## src/rtl/fp_div_arbiter.sv

```systemverilog
// fp_div_arbiter: shares one pipelined fpDiv core between NUM_REQ requesters.
//   Round-robin issues at most one divide per cycle. Each issued op is tagged
//   with its requester id, and the core result is steered back to that
//   requester's response channel when the tag leaves the tag pipe.
// Ports:
//   aclk, aresetn            clock (rising edge), async active-low reset
//   req_valid/req_ready      per-requester request handshake (ready is combinational)
//   req_a/req_b              dividend/divisor, requester i at [32*i+:32]
//   rsp_valid/rsp_ready      per-requester response handshake
//   rsp_data                 quotient, requester i at [32*i+:32]
//   div_value1/div_value2    registered operands to the fpDiv core
//   div_result               quotient from the fpDiv core
module fp_div_arbiter #(
  parameter int unsigned NUM_REQ     = 4,
  parameter int unsigned DIV_LATENCY = 8,
  localparam int unsigned ID_W       = $clog2(NUM_REQ)
) (
  input  logic                  aclk,
  input  logic                  aresetn,
  input  logic [NUM_REQ-1:0]    req_valid,
  output logic [NUM_REQ-1:0]    req_ready,
  input  logic [NUM_REQ*32-1:0] req_a,
  input  logic [NUM_REQ*32-1:0] req_b,
  output logic [NUM_REQ-1:0]    rsp_valid,
  input  logic [NUM_REQ-1:0]    rsp_ready,
  output logic [NUM_REQ*32-1:0] rsp_data,
  output logic [31:0]           div_value1,
  output logic [31:0]           div_value2,
  input  logic [31:0]           div_result
);

  logic [NUM_REQ-1:0]              r_busy;
  logic [ID_W-1:0]                 r_rr_ptr;
  logic [NUM_REQ-1:0]              r_rsp_valid;
  logic [NUM_REQ*32-1:0]           r_rsp_data;
  logic [31:0]                     r_value1;
  logic [31:0]                     r_value2;
  // Stage 0 is written on the grant edge; the last stage lines up with div_result.
  logic [DIV_LATENCY:0]            r_tag_vld;
  logic [DIV_LATENCY:0][ID_W-1:0]  r_tag_id;

  logic [NUM_REQ-1:0] w_elig;
  logic               w_gnt_vld;
  logic [ID_W-1:0]    w_gnt_id;
  logic [ID_W-1:0]    w_idx;
  logic [ID_W-1:0]    w_next_ptr;
  logic [31:0]        w_a;
  logic [31:0]        w_b;
  logic               w_cap_vld;
  logic [ID_W-1:0]    w_cap_id;

  // Round-robin grant: scan downward so the candidate closest to r_rr_ptr wins.
  always_comb begin
    w_elig    = req_valid & ~r_busy;
    w_gnt_vld = 1'b0;
    w_gnt_id  = '0;
    w_idx     = '0;
    w_a       = '0;
    w_b       = '0;
    for (int k = int'(NUM_REQ) - 1; k >= 0; k--) begin
      w_idx = ID_W'((32'(r_rr_ptr) + 32'(k)) % NUM_REQ);
      if (w_elig[w_idx]) begin
        w_gnt_vld = 1'b1;
        w_gnt_id  = w_idx;
        w_a       = req_a[{w_idx, 5'd0} +: 32];
        w_b       = req_b[{w_idx, 5'd0} +: 32];
      end
    end
    req_ready  = w_gnt_vld ? (NUM_REQ'(1) << w_gnt_id) : '0;
    w_next_ptr = (w_gnt_id == ID_W'(NUM_REQ - 1)) ? '0 : w_gnt_id + ID_W'(1);
    w_cap_vld  = r_tag_vld[DIV_LATENCY];
    w_cap_id   = r_tag_id[DIV_LATENCY];
  end

  // Operand register, pointer advance and tag pipe.
  always_ff @(posedge aclk or negedge aresetn) begin
    if (!aresetn) begin
      r_value1  <= '0;
      r_value2  <= '0;
      r_rr_ptr  <= '0;
      r_tag_vld <= '0;
      r_tag_id  <= '0;
    end else begin
      r_tag_vld <= {r_tag_vld[DIV_LATENCY-1:0], w_gnt_vld};
      r_tag_id  <= {r_tag_id[DIV_LATENCY-1:0], w_gnt_id};
      if (w_gnt_vld) begin
        r_value1 <= w_a;
        r_value2 <= w_b;
        r_rr_ptr <= w_next_ptr;
      end
    end
  end

  // Per-requester busy flag and response holding register.
  always_ff @(posedge aclk or negedge aresetn) begin
    if (!aresetn) begin
      r_busy      <= '0;
      r_rsp_valid <= '0;
      r_rsp_data  <= '0;
    end else begin
      for (int j = 0; j < int'(NUM_REQ); j++) begin
        if (req_ready[j]) begin
          r_busy[j] <= 1'b1;
        end else if (r_rsp_valid[j] && rsp_ready[j]) begin
          r_busy[j] <= 1'b0;
        end
        if (w_cap_vld && (w_cap_id == ID_W'(j))) begin
          r_rsp_valid[j]       <= 1'b1;
          r_rsp_data[32*j +: 32] <= div_result;
        end else if (r_rsp_valid[j] && rsp_ready[j]) begin
          r_rsp_valid[j] <= 1'b0;
        end
      end
    end
  end

  assign rsp_valid  = r_rsp_valid;
  assign rsp_data   = r_rsp_data;
  assign div_value1 = r_value1;
  assign div_value2 = r_value2;

endmodule

```

## config.mk

```make
export PLATFORM = asap7
export DESIGN_NAME = fp_div_arbiter
export DESIGN_NICKNAME = d
export VERILOG_FILES = /design/src/rtl/fp_div_arbiter.sv
export SDC_FILE = /design/constraint.sdc
export NUM_CORES = 1
export LEC_CHECK = 0
export ABC_AREA = 1
export CORE_MARGIN = 2
export CORE_UTILIZATION = 35
export CORNER = BC
export DETAILED_ROUTE_END_ITERATION = 8
export DONT_BUFFER_PORTS = 1
export PLACE_DENSITY = 0.56
export SYNTH_ARGS = -nofsm -noshare
export SYNTH_HDL_FRONTEND = slang
export SYNTH_SLANG_ARGS = --single-unit
```

## constraint.sdc

```tcl
# times in ps, capacitances in fF
create_clock -name aclk -period 360 [get_ports aclk]
set_input_delay 36 -clock aclk [delete_from_list [all_inputs] [get_ports aclk]]
set_output_delay 36 -clock aclk [all_outputs]
set_load 10 [all_outputs]
```

==> metrics.yaml, run 1 <==
status:
  status: "finished, final reports clean"
power:
  seqPwrFrac: 0.158
  combPwrFrac: 0.774
  power.density_nw_per_um2: 36970
  intPower_w: 0.005506
  clockPowerShare: 0.068
  leakage_nw: 179.6
  power.switching_w: 0.006969
  swShare: 0.5586
  peakVddDrop_v: 0.01548
routing:
  route.m4.wl_microns: 1584
  wl_m3_microns: 3837
  m2Wirelength_microns: 2956
  drt_iter0_markers: 440
  avgRoutedWirePerCell_microns: 2.731
  num_vias: 23620
  wirelength_microns: 8905
  drtAntennaViolNets: 0
  drc: 0
  viasPerCell: 7.243
  drtPass1Iterations: 4
synthesis:
  netlist_instances: 2607
  ys_seq_area_frac: 0.2907
  synthXorXnorAreaFrac: 0.001074
  synth-adder-area-share: 0
  synth_area_leaders: "DFFASRHQNx1, NAND2x1, AOI21x1, AO21x1, OAI21x1"
  synth.top_cell.area_share: 0.2907
  syn_area_per_cell_sq_um: 0.1146
  synth_area_sq_um: 298.6
  ys_ff_latch: 229
  synth_compound_area_frac: 0.2808
  synth-simple-area-share: 0.3333
  synth_comb_area_leader: "simple AND/OR/NAND/NOR gates"
  yosysTopAreaCell: "DFFASRHQNx1"
  synth-warning-count: 1
  synth_cell_type_count: 22
die:
  start_util: 0.3552
  die_height_microns: 33.21
  die_area_sq_um: 1103
  ios: 498
  die_w_microns: 33.21
  core.rowCount: 107
  core-area_sq_um: 840.9
cells_and_area:
  nets: 3282
  syn2layout_area_growth_pct: 12.98
  final_common_cell: "NAND2x1"
  final_cell_mix: "NAND2x1, AO21x1, INVx1"
  drive_above_1_share: 0.2095
  antenna_cells: 0
  stdcell_area_sq_um: 337.4
  finish.utilization: 0.4012
critical_path:
  crit_path_top_delay_cell: "BUFx24"
  worst_setup_path_start_kind: "flop"
  r2r_cells: 14
  worstPathArrival_ps: 416
  worstSetupPathType: "reg -> reg"
  endpoint_kind: "flop"
  cp.required_ps: 418
  max_stage_delay_ps: 53
  crit_top_cell: "NAND2x1"
  path_max_fanout: 106
  path_cells: "BUFx3, BUFx3, BUFx24, BUFx24, BUFx24, NAND2x1, NAND2x1, AND2x2, AO21x1, NAND2x1, NAND2x1, OAI21x1, BUFx2, OAI21x1"
placed_design:
  io_buffers: 0
  dp_hpwl_microns: 6392
  gp_congestion: 0.5726
  dpl_cell_area_sq_um: 307.4
  place_ws_ps: 40.17
job:
  maxCapViolCount: 0
clocking:
  cts_tree: "done"
  cts_buffers: 16
  cts_max_level: 1
  root_buffer: "BUFx8"
  path_clk_slew_ps: 12
  clk_latency_ps: 66
  clock-sinks: 229
  cts_buffer_depth: 3
timing:
  setup_tns_ps: 0
  holdWs_ps: 3.382
  period_needed_ps: 357.4
  fin_crit_sh: 0.9928
  drv_slew: 0
  tightest_slew_ps: 263.0
  fin_ws_ps: 2.594
  setup_viol: 0
  fin_skew_ps: 5.736
  fmax_ghz: 2.798
  max_slew_margin: 0.1780
  finalHoldViolCount: 0
  rsz0062_at_grt: "false"
worst_hold_path:
  holdCritPathClass: "in -> async"
grt:
  overflow: 0
  grt_pass1_vias: 21503
  grt_max_degree: 229
  grt.total_usage: 0.09330
  grt_pass1_wl_microns: 13040
power groups by stage:
stage / combinational [W] / clock [W] / sequential (W)
after global placement: 0.00887 / 0 / 0.00200
after floorplan: 0.00831 / 0 / 0.00194
after CTS: 0.00947 / 0.000861 / 0.00198
final: 0.00966 / 0.000843 / 0.00197
after global routing: 0.0101 / 0.000891 / 0.00200
after detailed placement: 0.00897 / 0 / 0.00201
cells by family after synthesis:
family	count (synthesis)
flip-flops	229
other	1
AND/OR/NAND/NOR	1076
buffers and inverters	499
XOR/XNOR	2
AO/OA/AOI/OAI	800
routing by layer:
layer  track usage  vias up  share of wire
M1               -     8794              -
M2          0.1953    12950           0.33
M3          0.1707     1589           0.43
M4         0.06542      283           0.18
M5         0.02972        4          0.059
M6               0        0              0
M7               0        -              0
worst max-delay path, delay by kind of cell, from the launching register on:
family,cells,cell delay [ps]
buf+inv,6,148
simple gates,5,63
flops,1,39
compound gates,3,33
sequential cells by signal, summed over array words and instances, names as in the netlist:
| signal | count |
|---|---|
| rsp_data | 128 |
| div_value1 | 32 |
| div_value2 | 32 |
| r_tag_id | 16 |
| r_tag_vld | 9 |
| r_busy | 4 |
| rsp_valid | 4 |
| r_rr_ptr | 2 |
| w_cap_id | 2 |
worst paths after layout:
check / start / to / slack [ps]
min in group aclk: req_a[14] / div_value1[14]$_DFFE_PN0P_ / 4
worst min-delay path: aresetn / rsp_valid[0]$_DFFE_PN0P_ / 3
worst min register to register: r_tag_vld[1]$_DFF_PN0_ / r_tag_vld[2]$_DFF_PN0_ / 27
worst max register to register: r_rr_ptr[0]$_DFFE_PN0P_ / div_value2[13]$_DFFE_PN0P_ / 3
worst max-delay path: r_rr_ptr[0]$_DFFE_PN0P_ / div_value2[13]$_DFFE_PN0P_ / 3
max in group asynchronous: aresetn / div_value2[9]$_DFFE_PN0P_ / 178
area by class of cell:
| class | count | area (sq um) |
|---|---|---|
| fill | 4181 | 503.5 |
| multi-input combinational | 1878 | 183.9 |
| sequential | 229 | 86.81 |
| timing repair buffer | 329 | 28.81 |
| inverter | 301 | 13.28 |
| tie | 229 | 10.02 |
| tap | 268 | 7.815 |
| clock buffer | 22 | 5.847 |
| clock inverter | 5 | 0.9040 |
timing repair:
action                                  in CTS  in global routing
setup buffers                                3                  5
endpoints found under the hold margin      427                  2
hold buffers                               270                  1
pin swaps                                    1                  3
endpoints found under the setup margin       4                 27
cloned                                       0                  4
cells in the mapped netlist (all sizes together):
cell,instances
AND2,259
AND3,66
AND4,1
AO21,324
AOI21,268
BUF,198
DFFASRHQN,229
INV,301
NAND2,464
NAND3,9
NOR2,212
NOR3,64
OAI21,208
OR2,1
TIEHI,1
XNOR2,1
XOR2,1
stage by stage:
stage	power [W]	instances
2_1_floorplan	0.01024	2835
6_report	0.01247	3261
4_1_cts	0.01231	3247
3_5_place_dp	0.01098	2947
5_1_grt	0.01295	3261
3_3_place_gp	0.01088	2947
Note: power is estimated with default switching activity, not from simulation.
==> run 2, diff against run 1 <==
--- a/config.mk
+++ b/config.mk
@@ -6,12 +6,14 @@
 export NUM_CORES = 1
 export LEC_CHECK = 0
 export ABC_AREA = 1
+export CELL_PAD_IN_SITES_DETAIL_PLACEMENT = 0
+export CELL_PAD_IN_SITES_GLOBAL_PLACEMENT = 1
 export CORE_MARGIN = 2
 export CORE_UTILIZATION = 35
 export CORNER = BC
 export DETAILED_ROUTE_END_ITERATION = 8
 export DONT_BUFFER_PORTS = 1
-export PLACE_DENSITY = 0.56
+export PLACE_DENSITY = 0.68
 export SYNTH_ARGS = -nofsm -noshare
 export SYNTH_HDL_FRONTEND = slang
 export SYNTH_SLANG_ARGS = --single-unit
==> run 2 against run 1 <==
Compared with the run above:
- the run now ends with max-slew violations unresolved
- cell area fell by 0.57%
- via count increased by 0.49%
- critical endpoint is now req_ready[2]
- sequential share of layout area rose by 0.15 points
- largest power group unchanged
- largest cell class unchanged
- setup slack improved by 12 ps
- global-route usage increased by 0.11 points
- routed wire length rose by 0.88%
- non-clock buffer count up 2
- fmax grew 3.5%
- hold slack better by 1.1 ps
- final cell count about the same
- critical path depth is 3 lower
==> metrics.yaml, run 2 (synthesized netlist as in run 1, its figures left out) <==
status:
  status: "finished with violations"
  failed_checks: "max-slew violations"
routing:
  num_vias: 23736
  drtPass1Iterations: 4
  drtAntennaViolNets: 0
  drt_iter0_markers: 340
  avgRoutedWirePerCell_microns: 2.753
  viasPerCell: 7.274
  wirelength_microns: 8983
  drc: 0
critical_path:
  critPathCapture: "req_ready[2]"
  cp.depth: 11
  endpoint_kind: "output pin"
  max_stage_delay_ps: 43
  crit_path_start: "r_rr_ptr[0]$_DFFE_PN0P_"
  path_cells: "BUFx3, INVx6, NAND3x1, AOI21x1, INVx1, NAND2x1, NAND2x1, AOI21x1, OAI21x1, INVx1, BUFx6f"
  cp.required_ps: 324
  crit_family: "buffers and inverters"
  path_max_fanout: 35
  r2r_cells: 12
  rr_startpoint: "r_rr_ptr[0]$_DFFE_PN0P_"
  worstSetupPathType: "reg -> out"
  crit_buf_inv: 5
  crit_path_top_delay_cell: "DFFASRHQNx1"
  worstPathArrival_ps: 309
  worst_setup_path_start_kind: "flop"
  r2r_slack_ps: 22
  worstReg2RegEnd: "div_value1[16]$_DFFE_PN0P_"
cells_and_area:
  syn2layout_area_growth_pct: 12.33
  final_cell_mix: "NAND2x1, AO21x1, INVx1"
  finish.utilization: 0.3990
  drive_above_1_share: 0.2107
  final_common_cell: "NAND2x1"
  antenna_cells: 0
  largest_reg_flops: 128
  nets: 3284
grt:
  overflow: 0
  grt_max_degree: 207
  grt.total_usage: 0.09437
  grt_pass1_vias: 21482
  grt_pass1_wl_microns: 13130
timing:
  rsz0062_at_grt: "false"
  max_slew_margin: -0.09790
  fin_crit_sh: 0.9588
  drv_slew: 35
  fin_ws_ps: 14.84
  tightest_slew_ps: 351.3
  fmax_ghz: 2.897
  setup_viol: 0
  period_needed_ps: 345.2
  setup_tns_ps: 0
  finalHoldViolCount: 0
  fin_skew_ps: 4.519
clocking:
  cts_tree: "done"
  cts_buffers: 16
  path_clk_slew_ps: 14
  clk_latency_ps: 65
  root_buffer: "BUFx8"
  cts_max_level: 1
  clock-sinks: 229
  cts_buffer_depth: 3
placed_design:
  gp_congestion: 0.5788
  dp_hpwl_microns: 6631
  place_ws_ps: 25.05
  io_buffers: 0
power:
  peakVddDrop_v: 0.01536
  leakage_nw: 177.5
  power.density_nw_per_um2: 36680
worst_hold_path:
  whs_path_depth: 6
  holdCritPathClass: "in -> reg"
die:
  die_height_microns: 33.21
  core-area_sq_um: 840.9
  die_area_sq_um: 1103
  core.rowCount: 107
  start_util: 0.3552
  ios: 498
  die_w_microns: 33.21
job:
  maxCapViolCount: 0
-- run 2: layer usage --
metal | global-route usage | vias to the layer above | routed length (microns)
M1 | - | 8798 | -
M5 | 0.02890 | 12 | 497
M3 | 0.1682 | 1666 | 3736
M6 | 0 | 0 | 12
M7 | 0 | - | 0
M4 | 0.06201 | 303 | 1507
M2 | 0.2078 | 12957 | 3228
-- run 2: worst min-delay path, cell delays in order --
cell	delay, ps
AOI21x1	9
OAI21x1	8
AOI21x1	9
NAND2x1	7
OAI21x1	9
OAI21x1	5
-- run 2: cell type report --
| cell class | count | area [sq um] |
|---|---|---|
| Fill cell | 4307 | 505.4 |
| Clock buffer | 19 | 5.161 |
| Sequential cell | 229 | 86.81 |
| Tie cell | 229 | 10.02 |
| Tap cell | 268 | 7.815 |
| Multi-Input combinational cell | 1878 | 184.0 |
| Inverter | 301 | 13.30 |
| Timing Repair Buffer | 331 | 27.29 |
| Clock inverter | 8 | 1.050 |
-- run 2: where the power goes --
part	internal, W	total, W	switching (W)
sequential	0.00167	0.00197	0.000308
combinational	0.00324	0.00952	0.00628
clock	0.000418	0.000815	0.000397
total	0.00532	0.0123	0.00698
-- run 2: worst min path at each step --
stage                      start  slack [ps]                          to
floorplan                aresetn          19   div_value1[0]$_DFFE_PN0P_
global placement         aresetn          28   rsp_data[118]$_DFFE_PN0P_
detailed placement       aresetn          24   rsp_data[121]$_DFFE_PN0P_
CTS                     req_a[0]         0.4   div_value1[0]$_DFFE_PN0P_
global route        rsp_ready[2]         0.2    rsp_valid[2]$_DFFE_PN0P_
finish                 req_b[25]           5  div_value2[25]$_DFFE_PN0P_
-- run 2: timing repair --
item | CTS | global route
setup endpoints to repair | 4 | 2
endpoints found under the hold margin | 265 | 0
gates resized for setup | 0 | 2
hold buffers | 266 | 0
setup buffers | 9 | 1
pin swaps | 2 | 1
-- run 2: per-stage QoR --
| step | total power (W) | hold slack (ps) | instances | instance area, sq um |
|---|---|---|---|---|
| 2_1_floorplan | 0.01024 | 19.10 | 2835 | 308.6 |
| 3_3_place_gp | 0.01094 | 28.08 | 2959 | 308.4 |
| 3_5_place_dp | 0.01103 | 23.87 | 2959 | 308.4 |
| 4_1_cts | 0.01228 | 0.3662 | 3261 | 334.8 |
| 5_1_grt | 0.01277 | 0.2007 | 3263 | 335.5 |
| 6_report | 0.01231 | 4.519 | 3263 | 335.5 |
==> run 3, diff against run 2 <==
--- a/config.mk
+++ b/config.mk
@@ -9,11 +9,11 @@
 export CELL_PAD_IN_SITES_DETAIL_PLACEMENT = 0
 export CELL_PAD_IN_SITES_GLOBAL_PLACEMENT = 1
 export CORE_MARGIN = 2
-export CORE_UTILIZATION = 35
+export CORE_UTILIZATION = 53
 export CORNER = BC
 export DETAILED_ROUTE_END_ITERATION = 8
 export DONT_BUFFER_PORTS = 1
-export PLACE_DENSITY = 0.68
+export PLACE_DENSITY = 0.93
 export SYNTH_ARGS = -nofsm -noshare
 export SYNTH_HDL_FRONTEND = slang
 export SYNTH_SLANG_ARGS = --single-unit
==> run 3 against run 2 <==
Compared with the run above:
- the run ends with negative setup slack unresolved
- routed wire length decreased by 8.9%
- clock skew grew 2.0 ps
- count of clock-buffer cells in the layout down 3
- setup slack got worse by 17 ps
- clock power is 8.5% lower
- critical path type is now reg -> reg
==> metrics.yaml, run 3 (synthesized netlist as in run 1, its figures left out) <==
status:
  status: "finished with violations"
  failed_checks: "negative setup slack"
cells_and_area:
  final_common_cell: "NAND2x1"
  largest_reg_flops: 128
  finish.utilization: 0.5927
  syn2layout_area_growth_pct: 10.26
  nets: 3238
  antenna_cells: 0
  final_cell_mix: "NAND2x1, AO21x1, INVx1"
  drive_above_1_share: 0.1969
placed_design:
  place_ws_ps: 33.22
  dp_hpwl_microns: 5898
  gp_congestion: 0.5874
  io_buffers: 0
critical_path:
  path_cells: "BUFx6f, BUFx6f, XOR2x2, BUFx6f, BUFx3, BUFx3, NAND2x1, OAI21x1, AOI21x1, NAND2x1, OAI21x1, BUFx2, OAI21x1"
  worstPathArrival_ps: 422
  worst_setup_path_start_kind: "flop"
  max_stage_delay_ps: 47
  cp.required_ps: 420
  r2r_cells: 13
  endpoint_kind: "flop"
  crit_path_top_delay_cell: "NAND2x1"
  path_max_fanout: 64
  worstSetupPathType: "reg -> reg"
timing:
  max_slew_margin: 0.08547
  rsz0062_at_grt: "true"
  holdWs_ps: 1.520
  fin_crit_sh: 1.007
  drv_slew: 0
  fin_ws_ps: -2.399
  setup_tns_ps: -3.815
  tightest_slew_ps: 292.6
  period_needed_ps: 362.4
  fin_skew_ps: 6.469
  finalHoldViolCount: 0
  fmax_ghz: 2.759
  setup_viol: 2
power:
  clockPowerShare: 0.062
  combPwrFrac: 0.774
  swShare: 0.5686
  intPower_w: 0.005205
  power.switching_w: 0.006862
  seqPwrFrac: 0.164
  leakage_nw: 174.8
  peakVddDrop_v: 0.02313
  power.density_nw_per_um2: 36650
die:
  die_height_microns: 27.74
  core.rowCount: 87
  start_util: 0.5375
  die_area_sq_um: 769.3
  ios: 498
  core-area_sq_um: 555.6
  die_w_microns: 27.74
grt:
  overflow: 0
  grt_pass1_wl_microns: 12150
  grt.total_usage: 0.1235
  grt_pass1_vias: 21275
  grt_max_degree: 230
routing:
  m2Wirelength_microns: 2471
  wirelength_microns: 8180
  avgRoutedWirePerCell_microns: 2.622
  wl_m3_microns: 3649
  drc: 0
  drt_iter0_markers: 476
  drtPass1Iterations: 4
  drtAntennaViolNets: 0
  num_vias: 23517
  viasPerCell: 7.538
  route.m4.wl_microns: 1530
clocking:
  cts_buffer_depth: 3
  clk_latency_ps: 65
  cts_tree: "done"
  path_clk_slew_ps: 16
  cts_max_level: 1
  clock-sinks: 229
  cts_buffers: 15
  root_buffer: "BUFx8"
worst_hold_path:
  holdCritPathClass: "in -> reg"
  whs_path_depth: 6
job:
  maxCapViolCount: 0
## run 3: cell types whose count changed in the layout (fill, tap and decap cells not counted), sizes merged
cell,delta
BUF,-48
INV,-3
CKINVDC,+2
## run 3: final timing paths
| check | startpoint | end | slack (ps) |
|---|---|---|---|
| max | r_rr_ptr[0]$_DFFE_PN0P_ | div_value2[4]$_DFFE_PN0P_ | -2 |
| min | req_b[6] | div_value2[6]$_DFFE_PN0P_ | 2 |
| max reg2reg | r_rr_ptr[0]$_DFFE_PN0P_ | div_value2[4]$_DFFE_PN0P_ | -2 |
| min reg2reg | r_tag_id[12]$_DFF_PN0_ | r_tag_id[14]$_DFF_PN0_ | 28 |
| max in group asynchronous | aresetn | div_value1[2]$_DFFE_PN0P_ | 231 |
| min in group asynchronous | aresetn | rsp_data[26]$_DFFE_PN0P_ | 11 |
## run 3: through the flow
step           area [sq um]  total power (W)  instances
2_1_floorplan         308.6          0.01024       2835
3_3_place_gp          304.5          0.01078       2857
3_5_place_dp          304.5          0.01091       2857
4_1_cts               327.8          0.01197       3112
5_1_grt               329.3          0.01247       3120
6_report              329.3          0.01207       3120
## run 3: power groups by stage
stage / logic, W / clock network [W] / registers (W)
after floorplan: 0.00831 / 0 / 0.00194
after global placement: 0.00878 / 0 / 0.00200
after detailed placement: 0.00891 / 0 / 0.00201
after CTS: 0.00924 / 0.000754 / 0.00197
after global routing: 0.00970 / 0.000779 / 0.00200
final: 0.00935 / 0.000746 / 0.00198
## run 3: timing repair
item,in CTS,in global routing
hold buffers,228,3
setup buffers,4,2
pin swaps,0,1
hold endpoints to repair,430,59
setup endpoints to repair,4,4
## run 3: layout make-up
type / count / area, sq um
Clock inverter: 7 / 1.385
Timing Repair Buffer: 286 / 24.20
Inverter: 301 / 13.28
Tie cell: 229 / 10.02
Clock buffer: 16 / 4.549
Tap cell: 174 / 5.074
Sequential cell: 229 / 86.81
Fill cell: 2817 / 226.3
Multi-Input combinational cell: 1878 / 184.0
## run 3: worst max-delay path: cells and delay by family, from the launching register on
| kind | cells | cell delay [ps] |
|---|---|---|
| flops | 1 | 43 |
| buf+inv | 6 | 110 |
| compound gates | 4 | 46 |
| simple gates | 2 | 56 |
| xor+xnor | 1 | 25 |
## run 3: layer usage
metal,GRT usage,vias to the layer above,part of all wire
M1,-,8703,-
M2,0.2575,12554,0.30
M3,0.2336,1918,0.45
M4,0.07713,330,0.19
M5,0.04126,10,0.063
M6,0,2,0.0011
M7,0,-,0
